## src/rtl/moving_average_pkg.sv

```systemverilog
// Shared sizing helpers for the moving_average block and its history buffer.
package moving_average_pkg;

  // Window length in samples for a given log2 length.
  function automatic int unsigned ma_len(input int unsigned log2_len);
    return 32'd1 << log2_len;
  endfunction

  // Running-sum width: wide enough for LEN full-scale samples.
  function automatic int unsigned ma_sum_w(input int unsigned n, input int unsigned log2_len);
    return n + log2_len;
  endfunction

  // Next write pointer, wrapping modulo the window length.
  function automatic int unsigned ptr_next(input int unsigned ptr, input int unsigned log2_len);
    return (ptr + 32'd1) & (ma_len(log2_len) - 32'd1);
  endfunction

endpackage

```

## src/rtl/moving_average_if.sv

```systemverilog
// Sample-in / average-out bus for moving_average.
interface moving_average_if #(
  parameter int unsigned N        = 5,
  parameter int unsigned LOG2_LEN = 2
);
  logic                    ce;
  logic                    clr;
  logic [N-1:0]            idata;
  logic [N+LOG2_LEN-1:0]   osum;
  logic [N-1:0]            odata;
  logic                    ovalid;
  logic                    ofull;

  modport master (
    output ce, clr, idata,
    input  osum, odata, ovalid, ofull
  );

  modport slave (
    input  ce, clr, idata,
    output osum, odata, ovalid, ofull
  );
endinterface

```

## src/rtl/moving_average_history.sv

```systemverilog
// Circular LEN x N sample history; presents the entry about to be overwritten.
module ma_history
  import moving_average_pkg::*;
#(
  parameter int unsigned N        = 5,
  parameter int unsigned LOG2_LEN = 2
) (
  input  logic         clk,
  input  logic         rst_n,
  input  logic         we_i,
  input  logic         clr_i,
  input  logic [N-1:0] wdata_i,
  output logic [N-1:0] old_o
);
  localparam int unsigned LEN = ma_len(LOG2_LEN);

  logic [N-1:0]          hist_q [LEN];
  logic [LOG2_LEN-1:0]   wptr_q;
  logic [LOG2_LEN-1:0]   wptr_d;

  // Read-before-write: old_o is the entry the current write will replace.
  assign old_o = hist_q[wptr_q];

  // Pointer advance with natural wrap.
  always_comb begin
    wptr_d = LOG2_LEN'(ptr_next(32'(wptr_q), LOG2_LEN));
  end

  // History entries and write pointer; clear wins over write.
  always_ff @(posedge clk or negedge rst_n) begin
    if (!rst_n) begin
      for (int unsigned i = 0; i < LEN; i++) hist_q[i] <= '0;
      wptr_q <= '0;
    end else if (clr_i) begin
      for (int unsigned i = 0; i < LEN; i++) hist_q[i] <= '0;
      wptr_q <= '0;
    end else if (we_i) begin
      hist_q[wptr_q] <= wdata_i;
      wptr_q         <= wptr_d;
    end
  end

endmodule

```

## src/rtl/moving_average.sv

```systemverilog
// Boxcar moving average: running sum of the last LEN samples and its floor average.
module moving_average
  import moving_average_pkg::*;
#(
  parameter int unsigned N        = 5,
  parameter int unsigned LOG2_LEN = 2
) (
  input  logic               clk,
  input  logic               rst_n,
  moving_average_if.slave    bus
);
  localparam int unsigned     LEN      = ma_len(LOG2_LEN);
  localparam int unsigned     SUM_W    = ma_sum_w(N, LOG2_LEN);
  localparam logic [LOG2_LEN:0] FILL_MAX = (LOG2_LEN+1)'(LEN);
  localparam logic [LOG2_LEN:0] FILL_ONE = (LOG2_LEN+1)'(1);

  logic               accept;
  logic [N-1:0]       old;
  logic [SUM_W-1:0]   sum_q,   sum_d;
  logic [N-1:0]       odata_q, odata_d;
  logic [LOG2_LEN:0]  fill_q,  fill_d;
  logic               ofull_q, ofull_d;
  logic               ovalid_q;

  assign accept = bus.ce & ~bus.clr;

  ma_history #(
    .N        (N),
    .LOG2_LEN (LOG2_LEN)
  ) u_hist (
    .clk     (clk),
    .rst_n   (rst_n),
    .we_i    (accept),
    .clr_i   (bus.clr),
    .wdata_i (bus.idata),
    .old_o   (old)
  );

  // Next sum adds the new sample and drops the evicted one; the difference
  // never goes negative because old is already part of sum_q.
  always_comb begin
    sum_d   = sum_q + SUM_W'(bus.idata) - SUM_W'(old);
    odata_d = sum_d[SUM_W-1:LOG2_LEN];
    fill_d  = (fill_q == FILL_MAX) ? fill_q : fill_q + FILL_ONE;
    ofull_d = ofull_q | (fill_d == FILL_MAX);
  end

  // Sum, fill count and output registers; clr has priority over ce.
  always_ff @(posedge clk or negedge rst_n) begin
    if (!rst_n) begin
      sum_q    <= '0;
      odata_q  <= '0;
      fill_q   <= '0;
      ofull_q  <= 1'b0;
      ovalid_q <= 1'b0;
    end else if (bus.clr) begin
      sum_q    <= '0;
      odata_q  <= '0;
      fill_q   <= '0;
      ofull_q  <= 1'b0;
      ovalid_q <= 1'b0;
    end else if (bus.ce) begin
      sum_q    <= sum_d;
      odata_q  <= odata_d;
      fill_q   <= fill_d;
      ofull_q  <= ofull_d;
      ovalid_q <= 1'b1;
    end else begin
      ovalid_q <= 1'b0;
    end
  end

  assign bus.osum   = sum_q;
  assign bus.odata  = odata_q;
  assign bus.ovalid = ovalid_q;
  assign bus.ofull  = ofull_q;

endmodule

```

## src/flat_wrapper.sv

```systemverilog
// flat-port wrapper written by rule: the top's interface ports become plain ports
module moving_average_flat import moving_average_pkg::*;
#(
  parameter int unsigned N        = 5,
  parameter int unsigned LOG2_LEN = 2
)
  (clk, rst_n, bus_ce, bus_clr, bus_idata, bus_osum, bus_odata, bus_ovalid, bus_ofull);
  moving_average_if #(.N(N), .LOG2_LEN(LOG2_LEN)) bus_i ();
  input  logic clk;
  input  logic rst_n;
  input wire logic [$bits(bus_i.ce)-1:0] bus_ce;
  input wire logic [$bits(bus_i.clr)-1:0] bus_clr;
  input wire logic [$bits(bus_i.idata)-1:0] bus_idata;
  output wire logic [$bits(bus_i.osum)-1:0] bus_osum;
  output wire logic [$bits(bus_i.odata)-1:0] bus_odata;
  output wire logic [$bits(bus_i.ovalid)-1:0] bus_ovalid;
  output wire logic [$bits(bus_i.ofull)-1:0] bus_ofull;
  assign bus_i.ce = bus_ce;
  assign bus_i.clr = bus_clr;
  assign bus_i.idata = bus_idata;
  assign bus_osum = bus_i.osum;
  assign bus_odata = bus_i.odata;
  assign bus_ovalid = bus_i.ovalid;
  assign bus_ofull = bus_i.ofull;
  moving_average #(.N(N), .LOG2_LEN(LOG2_LEN)) u_core (.clk(clk), .rst_n(rst_n), .bus(bus_i));
endmodule
```

## config.mk

```make
export PLATFORM = asap7
export DESIGN_NAME = moving_average_flat
export DESIGN_NICKNAME = d
export VERILOG_FILES = /design/src/rtl/moving_average_pkg.sv /design/src/rtl/moving_average_if.sv /design/src/rtl/moving_average_history.sv /design/src/rtl/moving_average.sv /design/src/flat_wrapper.sv
export SDC_FILE = /design/constraint.sdc
export NUM_CORES = 1
export LEC_CHECK = 0
export BUFFER_PORTS_ARGS = -buffer_cell BUFx4_ASAP7_75t_R
export CORE_MARGIN = 1
export CORE_UTILIZATION = 35
export CORNER = WC
export CTS_CLUSTER_DIAMETER = 40
export CTS_CLUSTER_SIZE = 20
export DETAILED_ROUTE_END_ITERATION = 16
export PLACE_DENSITY = 0.56
export SYNTH_ARGS = -nofsm -noshare
export SYNTH_HDL_FRONTEND = slang
export SYNTH_HIERARCHICAL = 1
export SYNTH_MINIMUM_KEEP_SIZE = 0
export SYNTH_SLANG_ARGS = --single-unit
```

## constraint.sdc

```tcl
# times in ps, capacitances in fF
create_clock -name clk -period 1150 [get_ports clk]
set_input_delay 115 -clock clk [delete_from_list [all_inputs] [get_ports clk]]
set_output_delay 115 -clock clk [all_outputs]
set_load 1 [all_outputs]
```

==> results of run 1 <==
## area by class of cell
type	instances	share of cell area, %
timing repair buffer	24	6.13
sequential	34	33.1
tap	72	5.39
inverter	34	4.00
tie	34	3.81
clock buffer	8	2.09
multi-input combinational	159	45.5
## report_power, final
group / internal, mW / switching (mW) / total (mW)
registers: 0.0193 / 0.00209 / 0.0215
logic: 0.0164 / 0.0144 / 0.0311
clock network: 0.00925 / 0.00953 / 0.0188
total: 0.0449 / 0.0260 / 0.0714
## per-stage QoR
| step | util (%) | worst slack, ps | total power, mW | area (µm²) |
|---|---|---|---|---|
| floorplan | - | 436 | 0.0482 | 36.0 |
| global placement | 39.7 | 326 | 0.0532 | 38.2 |
| detailed placement | 39.7 | 310 | 0.0534 | 38.2 |
| CTS | 40.6 | 309 | 0.0720 | 39.0 |
| global route | 40.6 | 256 | 0.0743 | 39.0 |
| finish | 40.6 | 304 | 0.0714 | 39.0 |
## registers in the layout, summed over array words and instances, names as in the netlist
| signal | cells |
|---|---|
| u_core/u_hist/hist_q | 20 |
| u_core/bus.osum | 7 |
| u_core/fill_q | 3 |
| u_core/u_hist/wptr_q | 2 |
| u_core/bus.ofull | 1 |
| u_core/bus.ovalid | 1 |
## worst register-to-register path, stage delays in order (launching register included)
cell and delay [ps]:
DFFASRHQNx1 88, BUFx2 77, INVx1 82, OA211x2 85, AO21x1 42, FAx1 138, FAx1 73, INVx1 31
MAJx2 52, AO221x1 52, AOI211x1 33, OR3x1 36, AND3x1 35
## cell families (layout without fill, tap and decap cells)
kind of cell	count (synthesis)	after routing	synth area share (%)
buf+inv	59	66	11.2
simple gates	85	85	24.0
xor+xnor	9	9	4.22
compound gates	56	56	18.6
other cells	2	34	0.253
flops	34	34	37.3
fa+ha+maj	9	9	4.47
## worst max path at each step
| stage | startpoint | to |
|---|---|---|
| after CTS | u_core/u_hist/wptr_q[1] | u_core/bus.osum[6] |
| after global routing | u_core/u_hist/wptr_q[1] | u_core/bus.osum[6] |
| after detailed placement | u_core/u_hist/wptr_q[1] | u_core/bus.osum[6] |
| final | u_core/u_hist/wptr_q[1] | u_core/bus.osum[6] |
| after global placement | u_core/u_hist/wptr_q[1] | u_core/bus.osum[6] |
| after floorplan | u_core/u_hist/wptr_q[1] | u_core/bus.osum[6] |
## synthesized netlist by cell type, types with 2 or more instances
cell and count:
NAND2x1 12, XOR2x2 2, OR2x2 18, OR5x1 5, INVx2 2, OR3x1 7
AND2x2 4, INVx1 31, AO221x1 3, TIEHIx1 2, OR4x1 11, AOI21x1 3
BUFx2 18, AO21x1 7, AO21x2 5, OAI21x1 17, XNOR2x2 6, AND3x1 7
NOR2x1 7, OA211x2 10, BUFx3 2, AO32x1 2, BUFx6f 3, AOI211x1 2
AND5x1 5, FAx1 5, MAJx2 4, DFFASRHQNx1 34, OA21x2 5, NAND2x2 5
## layer usage
layer / GRT usage, % / vias up / part of all wire (%)
M4: 1.67 / 10 / 6.4
M1: - / 887 / -
M6: 0 / 0 / 0
M7: 0 / - / 0
M5: 1.22 / 0 / 1.6
M3: 12.0 / 82 / 52
M2: 13.0 / 1320 / 40
==> summary.md, run 1 <==
| Metric | Value |
|---|---|
| WL M3 | 330 µm |
| Reg2reg path depth | 12 |
| P&R area growth vs syn | 12.7% |
| Maximum number of pins on one net before global-route repair | 42 |
| Die Y | 11.9 µm |
| Clock buffer depth | 2 |
| FF+latch count, synth | 34 |
| ANT cells | 0 |
| CTS tree | built |
| Delay-heaviest family, CP | adder cells |
| DRT Wirelength | 638 µm |
| Critical path required time | 1203 ps |
| Status | completed |
| Worst slew pin tran | 209 ps |
| Worst-path clk slew | 56 ps |
| Worst skew pair latency | 80 ps |
| Ys Warns | 34 |
| CTS Sinks | 34 |
| Fin Clk Skew | 8.06 ps |
| Final Hold Viols | 0 |
| Leak | 412 nW |
| Critical Path AT | 898 ps |
| Slowest CP cell | FAx1 |
| Wl on M2 | 256 µm |
| Fraction of layout cells with a size suffix above 1 | 33.1% |
| Crit share post-route | 73.5% |
| PwrDens | 1830 nW/µm² |
| Slew HR | 34.8% |
| Post-DR vias/cell | 6.30 |
| PostCTS Resize Cnt | 0 |
| Final setup violation count | 0 |
| Setup repair bufs after CTS | 0 |
| Area of the multi-input gates | 17.7 µm² |
| Critical-path maximum fanout | 24 |
| Initial Util | 36.0% |
| Final ANT Viol Nets | 0 |
| Die ar. | 143 µm² |
| Filler cells | 491 |
| Slew Limit Fails | 0 |
| Fmax achieved | 1180 MHz |
| TritonCTS Buffers | 5 |
| Core Box Area | 96.1 µm² |
| Synth unique cells | 40 |
| DRC | 0 |
| First-iteration detailed-routing DRC count | 103 |
| Register Area | 12.9 µm² |
| GPL Wtd Cong | 0.528 |
| Synthesized area | 34.6 µm² |
| Flop2flop setup slack | 304 ps |
| Final non-filler cell total | 365 |
| # hold bufs at CTS | 0 |
| HP Class | in -> async |
| Unrepaired setup endpoints after global routing | false |
| Chip width | 11.9 µm |
| WL M4 | 41 µm |
| Async set-reset flop share out of synthesis | 100% |
| Final min period | 846 ps |
| Num ports | 23 |
| Std-Cell Rows | 36 |
| # port buffers | 22 |
| CP Class | reg -> reg |
| Largest cells by area after synthesis | DFFASRHQNx1 37%, OAI21x1 5.7%, OR2x2 4.6% |
| Root Buffer | BUFx2 |
| Cells after DPL | 357 |
| Worst setup SP type | flop |
| Top_reg_cell synth | DFFASRHQNx1 |
| Syn avg cell area | 0.136 µm² |
| Critical path depth in cells | 12 |
| First-pass GRT wire length | 1030 µm |
| Drt pass-1 iters | 2 |
| Max Cap Violations | 0 |
| Routed len/inst | 1.75 µm |
| DR vias | 2299 |
| Largest stage delay, worst path | 138 ps |
| Vias in the first global route | 2145 |
| Total global-route track usage | 5.74% |
| Hold WS | 50.0 ps |
| Worst Setup End Kind | flop |
| Reg-to-Reg End | u_core/bus.osum[6] |
| Critical Path, Cell by Cell | BUFx2, INVx1, OA211x2, AO21x1, FAx1, FAx1, INVx1, MAJx2, AO221x1, AOI211x1, OR3x1, AND3x1 |
| Peak VDD IR | 0.699 mV |
| Yosys top cell by area | DFFASRHQNx1 |
| Mapped Cells | 254 |
| DP Wirelength | 465 µm |
| Post-synth top area share | 37.3% |
| Htree depth | 2 |
| Sequential cell area fraction in the yosys report | 37.3% |
| WP buf/inv | 3 |
| Final Net Count | 306 |
| Overflow after GRT | 0 |
| Commonest cells after routing, fill and taps aside | 34 x DFFASRHQNx1, 34 x TIEHIx1, 31 x INVx1, 22 x BUFx4, 18 x OR2x2 |
| Reg2Reg Launch Point | u_core/u_hist/wptr_q[1] |
| Final TNS setup | 0 ps |
Note: power is estimated with default switching activity, not from simulation.
==> inputs of run 2 (changes only) <==
--- a/config.mk
+++ b/config.mk
@@ -5,6 +5,7 @@
 export SDC_FILE = /design/constraint.sdc
 export NUM_CORES = 1
 export LEC_CHECK = 0
+export ABC_AREA = 1
 export BUFFER_PORTS_ARGS = -buffer_cell BUFx4_ASAP7_75t_R
 export CORE_MARGIN = 1
 export CORE_UTILIZATION = 35
==> constraint.sdc (replaced) <==
# times in ps, capacitances in fF
create_clock -name clk -period 800 [get_ports clk]
set_input_delay 80 -clock clk [delete_from_list [all_inputs] [get_ports clk]]
set_output_delay 80 -clock clk [all_outputs]
set_load 1 [all_outputs]
==> run 2 against run 1 <==
Effect of this change:
- highest routed layer unchanged
- core utilization down 0.063 points
- non-clock buffer count is 3 higher
- die area up 2.7%
- largest power group unchanged
- power rose by 60%
- global-route usage fell by 0.34 points
- critical endpoint unchanged
- via count down 5.3%
- largest cell class unchanged
- sequential cell count did not move
- combinational power rose by 75%
- synthesized cell count up 1.2%
==> summary.md, run 2 <==
| Metric | Value |
|---|---|
| Critical Path AT | 774 ps (-124 ps) |
| Core Box Area | 100 µm² (+4.5%) |
| Commonest cells in the netlist | 56 x INVx1, 36 x OAI21x1, 34 x DFFASRHQNx1 |
| Maximum number of pins on one net before global-route repair | 35 (-17%) |
| GPL Wtd Cong | 0.549 (+3.9%) |
| Most numerous cell in the Yosys netlist | INVx1 |
| Drt pass-1 iters | 4 (+2) |
| Hold WS | 14.9 ps (-35.1 ps) |
| Unrepaired setup endpoints after global routing | false |
| Die Y | 12.1 µm (+1.3%) |
| PwrDens | 2800 nW/µm² (+53%) |
| Max Cap Violations | 0 (unchanged) |
| Fraction of layout cells with a size suffix above 1 | 23.4% (-9.7 points) |
| Critical-path maximum fanout | 8 (-67%) |
| CTS tree | built |
| Std-Cell Rows | 37 (+2.8%) |
| Sequential cell area fraction in the yosys report | 36.1% (-1.2 points) |
| Commonest cells after routing, fill and taps aside | 56 x INVx1, 36 x OAI21x1, 34 x DFFASRHQNx1, 34 x TIEHIx1, 22 x BUFx4 |
| Final ANT Viol Nets | 0 (unchanged) |
| Post-synth top area share | 36.1% (-1.2 points) |
| Chip width | 12.1 µm (+1.3%) |
| Worst Setup End Kind | flop |
| Register with the most flip-flops | u_core/u_hist/hist_q |
| Max FFs per register | 20 (unchanged) |
| Vias in the first global route | 2174 (+1.4%) |
| Total global-route track usage | 5.40% (-0.34 points) |
| Largest cells by area after synthesis | DFFASRHQNx1 36%, OAI21x1 12%, INVx1 6.9% |
| Final setup violation count | 0 (unchanged) |
| Fin Clk Skew | 5.74 ps (-2.31 ps) |
| HP Class | in -> async |
| DRC | 0 (unchanged) |
| Overflow after GRT | 0 (unchanged) |
| TritonCTS Buffers | 5 (unchanged) |
| Cells after DPL | 374 (+4.8%) |
| Syn avg cell area | 0.139 µm² (+2.0%) |
| Htree depth | 2 (unchanged) |
| CP Class | reg -> reg |
| DP Wirelength | 472 µm (+1.5%) |
| Slew Limit Fails | 0 (unchanged) |
| Register Area | 12.9 µm² (unchanged) |
| DRT Wirelength | 597 µm (-6.4%) |
| Reg2reg path depth | 10 (-2) |
| Final non-filler cell total | 382 (+4.7%) |
| Final min period | 723 ps (-123 ps) |
| Final Hold Viols | 0 (unchanged) |
| Reg-to-Reg End | u_core/bus.osum[6] |
| # hold bufs at CTS | 0 (unchanged) |
| FF+latch count, synth | 34 (unchanged) |
| Yosys top cell by area | DFFASRHQNx1 |
| Routed len/inst | 1.56 µm (-11%) |
| Top_reg_cell synth | DFFASRHQNx1 |
| Worst-path clk slew | 51 ps (-5 ps) |
| Slew HR | 32.4% (-2.4 points) |
| Async set-reset flop share out of synthesis | 100% (unchanged) |
| Power consumption | 0.114 mW (+60%) |
| First-iteration detailed-routing DRC count | 41 (-60%) |
| Ys Warns | 34 (unchanged) |
| Crit share post-route | 90.3% (+17 points) |
| Synth unique cells | 34 (-15%) |
| Final core occ | 40.5% (-0.063 points) |
| Post-DR vias/cell | 5.70 (-9.5%) |
| Reg2Reg Launch Point | u_core/u_hist/wptr_q[0] |
| # port buffers | 22 (unchanged) |
| Worst slew pin tran | 216 ps (+7.70 ps) |
| Area of the multi-input gates | 17.9 µm² (+0.74%) |
| Leak | 405 nW (-1.8%) |
| Peak VDD IR | 0.654 mV (-6.4%) |
| Initial Util | 35.6% (-0.42 points) |
| Synthesized area | 35.7 µm² (+3.2%) |
| Worst setup SP type | flop |
| P&R area growth vs syn | 13.9% |
| Filler cells | 548 (+12%) |
| Status | completed |
| Root Buffer | BUFx2 |
| Flop2flop setup slack | 77 ps (-227 ps) |
| ANT cells | 0 (unchanged) |
| Critical path required time | 852 ps (-351 ps) |
| Final Net Count | 321 (+4.9%) |
| Fmax achieved | 1380 MHz (+17%) |
| Final TNS setup | 0 ps (unchanged) |
| Worst skew pair latency | 76 ps (-4 ps) |
| Clock buffer depth | 2 (unchanged) |
| First-pass GRT wire length | 1020 µm (-0.39%) |
| PostCTS Resize Cnt | 0 (unchanged) |
| DR vias | 2177 (-5.3%) |
| Die ar. | 146 µm² (+2.7%) |
| CTS Sinks | 34 (unchanged) |
| Setup repair bufs after CTS | 0 (unchanged) |
| Num ports | 23 (unchanged) |
| Most common cell after layout, fill and taps aside | INVx1 |
| Mapped Cells | 257 (+1.2%) |
run 2: cell type report:
| class | instances | area share [%] |
|---|---|---|
| Inverter | 59 | 6.78 |
| Multi-Input combinational cell | 146 | 44.0 |
| Timing Repair Buffer | 27 | 6.42 |
| Tap cell | 74 | 5.31 |
| Clock buffer | 8 | 2.19 |
| Sequential cell | 34 | 31.7 |
| Tie cell | 34 | 3.66 |
run 2: worst max-delay path, stage by stage (launching register included):
cell and delay, ps:
DFFASRHQNx1 166, INVx5 32, NOR2x2 38, AOI22x1 32, NAND2x2 27, FAx1 177
FAx1 92, OR3x1 57, AOI21x1 23, AND2x2 35, OAI21x1 17
run 2: through the flow:
step           cell area [µm²]  setup slack [ps]
6_report                  40.7              77.3
2_1_floorplan             37.1               147
4_1_cts                   40.7              75.0
3_3_place_gp              39.8              89.1
5_1_grt                   40.7              44.3
3_5_place_dp              39.8              77.4
run 2: routing by layer:
layer	vias to the layer above	global-route usage, %	routed length (µm)
M2	1243	12.1	249
M1	854	-	-
M4	14	1.84	37
M5	0	1.48	15
M7	-	0	0
M6	0	0	0
M3	66	10.9	294
run 2: report_power, final:
group	switching, mW	internal [mW]
Combinational	0.0292	0.0249
Clock	0.0132	0.0148
Sequential	0.00320	0.0283
Total	0.0455	0.0680
run 2: logic make-up (layout without fill, tap and decap cells):
group,Yosys count,in the layout,share of synthesized area [%]
compound gates,66,66,21.8
fa+ha+maj,6,6,3.23
simple gates,70,70,23.2
buf+inv,75,94,13.6
other cells,2,34,0.245
flops,34,34,36.1
xor+xnor,4,4,1.84
run 2: worst max-delay path by stage:
stage                                        from                 end  slack (ps)  cells past startpoint
after floorplan           u_core/u_hist/wptr_q[0]  u_core/bus.osum[6]         147                     11
after global placement    u_core/u_hist/wptr_q[0]  u_core/bus.osum[6]          89                     10
after detailed placement  u_core/u_hist/wptr_q[0]  u_core/bus.osum[6]          77                     10
after CTS                 u_core/u_hist/wptr_q[0]  u_core/bus.osum[6]          75                     10
after global routing      u_core/u_hist/wptr_q[0]  u_core/bus.osum[6]          44                     10
final                     u_core/u_hist/wptr_q[0]  u_core/bus.osum[6]          77                     10
==> inputs of run 3 (changes only) <==
--- a/config.mk
+++ b/config.mk
@@ -13,6 +13,7 @@
 export CTS_CLUSTER_DIAMETER = 40
 export CTS_CLUSTER_SIZE = 20
 export DETAILED_ROUTE_END_ITERATION = 16
+export GPL_TIMING_DRIVEN = 0
 export PLACE_DENSITY = 0.56
 export SYNTH_ARGS = -nofsm -noshare
 export SYNTH_HDL_FRONTEND = slang
==> run 3 against run 2 <==
Effect of this change:
- design area grew 4.1%
- critical path depth is the same
- via count grew 3.3%
- core utilization grew 1.7 points
- highest routed layer unchanged
- power grew 2.4%
==> summary.md, run 3 (same netlist as run 2, synthesis figures left out) <==
| Metric | Value |
|---|---|
| Status | completed |
| Post-DR vias/cell | 5.72 (+0.42%) |
| Maximum number of pins on one net before global-route repair | 35 (unchanged) |
| DRT Wirelength | 605 µm (+1.3%) |
| WL M4 | 35 µm (-5.4%) |
| Area of the multi-input gates | 17.9 µm² (unchanged) |
| Delay-heaviest family, CP | adder cells |
| Fin Clk Skew | 5.56 ps (-0.180 ps) |
| Slowest CP cell | FAx1 |
| Commonest cells after routing, fill and taps aside | 56 x INVx1, 36 x OAI21x1, 34 x DFFASRHQNx1, 34 x TIEHIx1, 22 x BUFx4 |
| HP Class | in -> async |
| TritonCTS Buffers | 5 (unchanged) |
| Critical-path maximum fanout | 10 (+2) |
| Final Net Count | 332 (+3.4%) |
| Final core occ | 42.2% (+1.7 points) |
| DP Wirelength | 464 µm (-1.8%) |
| Critical path required time | 855 ps (+3 ps) |
| Crit share post-route | 87.5% (-2.8 points) |
| CTS Sinks | 34 (unchanged) |
| Worst slew pin tran | 216 ps (-0.827 ps) |
| Routed len/inst | 1.54 µm (-1.5%) |
| Register with the most flip-flops | u_core/u_hist/hist_q |
| Setup repair bufs after CTS | 0 (unchanged) |
| Total global-route track usage | 5.31% (-0.089 points) |
| Drt pass-1 iters | 2 (-2) |
| # port buffers | 22 (unchanged) |
| Die ar. | 146 µm² (unchanged) |
| Core Box Area | 100 µm² (unchanged) |
| CP Class | reg -> reg |
| P&R area growth vs syn | 18.5% |
| Worst setup SP type | flop |
| Worst skew pair latency | 77 ps (about the same) |
| Register Area | 12.9 µm² (unchanged) |
| # hold bufs at CTS | 0 (unchanged) |
| Root Buffer | BUFx2 |
| DR vias | 2249 (+3.3%) |
| Final setup violation count | 0 (unchanged) |
| Final TNS setup | 0 ps (unchanged) |
| PwrDens | 2760 nW/µm² (-1.6%) |
| Leak | 450 nW (+11%) |
| Chip width | 12.1 µm (unchanged) |
| Cell mode on critical path | FAx1 |
| Std-Cell Rows | 37 (unchanged) |
| Filler cells | 529 (-3.5%) |
| Fmax achieved | 1430 MHz (+3.2%) |
| Final min period | 700 ps (-22.4 ps) |
| PostCTS Resize Cnt | 0 (unchanged) |
| Unrepaired setup endpoints after global routing | false |
| Slew HR | 32.6% (+0.26 points) |
| WP buf/inv | 1 (unchanged) |
| Overflow after GRT | 0 (unchanged) |
| CTS tree | built |
| Wl on M2 | 252 µm (+1.2%) |
| Critical Path AT | 755 ps (-19 ps) |
| DRC | 0 (unchanged) |
| Worst-path clk slew | 56 ps (+5 ps) |
| Fraction of layout cells with a size suffix above 1 | 26.0% (+2.6 points) |
| Worst Setup End Kind | flop |
| Die Y | 12.1 µm (unchanged) |
| Largest stage delay, worst path | 177 ps (about the same) |
| WL M3 | 302 µm (+2.7%) |
| First-iteration detailed-routing DRC count | 90 (+120%) |
| Most common cell after layout, fill and taps aside | INVx1 |
| Final Hold Viols | 0 (unchanged) |
| Reg2reg path depth | 10 (unchanged) |
| First-pass GRT wire length | 1010 µm (-1.9%) |
| Clock buffer depth | 2 (unchanged) |
| Num ports | 23 (unchanged) |
| Critical path depth in cells | 10 (unchanged) |
| Max Cap Violations | 0 (unchanged) |
| ANT cells | 0 (unchanged) |
| GPL Wtd Cong | 0.506 (-7.8%) |
| Max FFs per register | 20 (unchanged) |
| Initial Util | 35.6% (unchanged) |
| Slew Limit Fails | 0 (unchanged) |
| Critical Path, Cell by Cell | BUFx12f, NOR2x2, AOI22x1, NAND2x2, FAx1, FAx1, OR3x1, AOI21x1, AND2x2, OAI21x1 |
| Htree depth | 2 (unchanged) |
| Peak VDD IR | 0.685 mV (+4.7%) |
| Vias in the first global route | 2140 (-1.6%) |
| Final ANT Viol Nets | 0 (unchanged) |
-- run 3: final cells by class --
type | count | share of cell area [%]
flip-flops and latches | 34 | 30.5
tie cells | 34 | 3.51
well taps | 74 | 5.10
clock buffers | 8 | 1.93
inverters | 59 | 6.51
plain buffers | 16 | 4.96
multi-input cells | 146 | 42.2
repair buffers | 22 | 5.30
-- run 3: power breakdown --
part	switching [mW]	leakage, nW	internal (mW)
registers	0.00288	64.7	0.0282
logic	0.0304	372	0.0276
clock network	0.0138	13.2	0.0133
-- run 3: stage by stage --
stage                     std cells  setup slack, ps  hold WS [ps]  power (mW)  area [µm²]
after global placement          385              101          81.8      0.0903        41.5
after detailed placement        385             96.8          82.7      0.0906        41.5
after CTS                       393             93.0          13.9       0.118        42.3
final                           393             99.7          14.1       0.117        42.3
after global routing            393             65.3          11.2       0.122        42.3
after floorplan                 289              147          51.8      0.0781        37.1
-- run 3: path summary, 6_finish.rpt --
kind	startpoint	slack, ps	end
max in group asynchronous	rst_n	740	u_core/u_hist/hist_q[15]
min reg2reg	u_core/u_hist/hist_q[12]	81	u_core/u_hist/hist_q[12]
max reg2reg	u_core/u_hist/wptr_q[0]	100	u_core/bus.osum[6]
min in group clk	bus_clr	52	u_core/fill_q[2]
min	rst_n	14	u_core/bus.osum[5]
max	u_core/u_hist/wptr_q[0]	100	u_core/bus.osum[6]
-- run 3: routing by layer --
metal | vias to the layer above | global-route usage [%] | part of all wire, %
M1 | 876 | - | -
M2 | 1290 | 12.1 | 42
M3 | 68 | 10.4 | 50
M4 | 15 | 2.00 | 5.8
M5 | 0 | 1.45 | 2.3
M6 | 0 | 0 | 0
M7 | - | 0 | 0
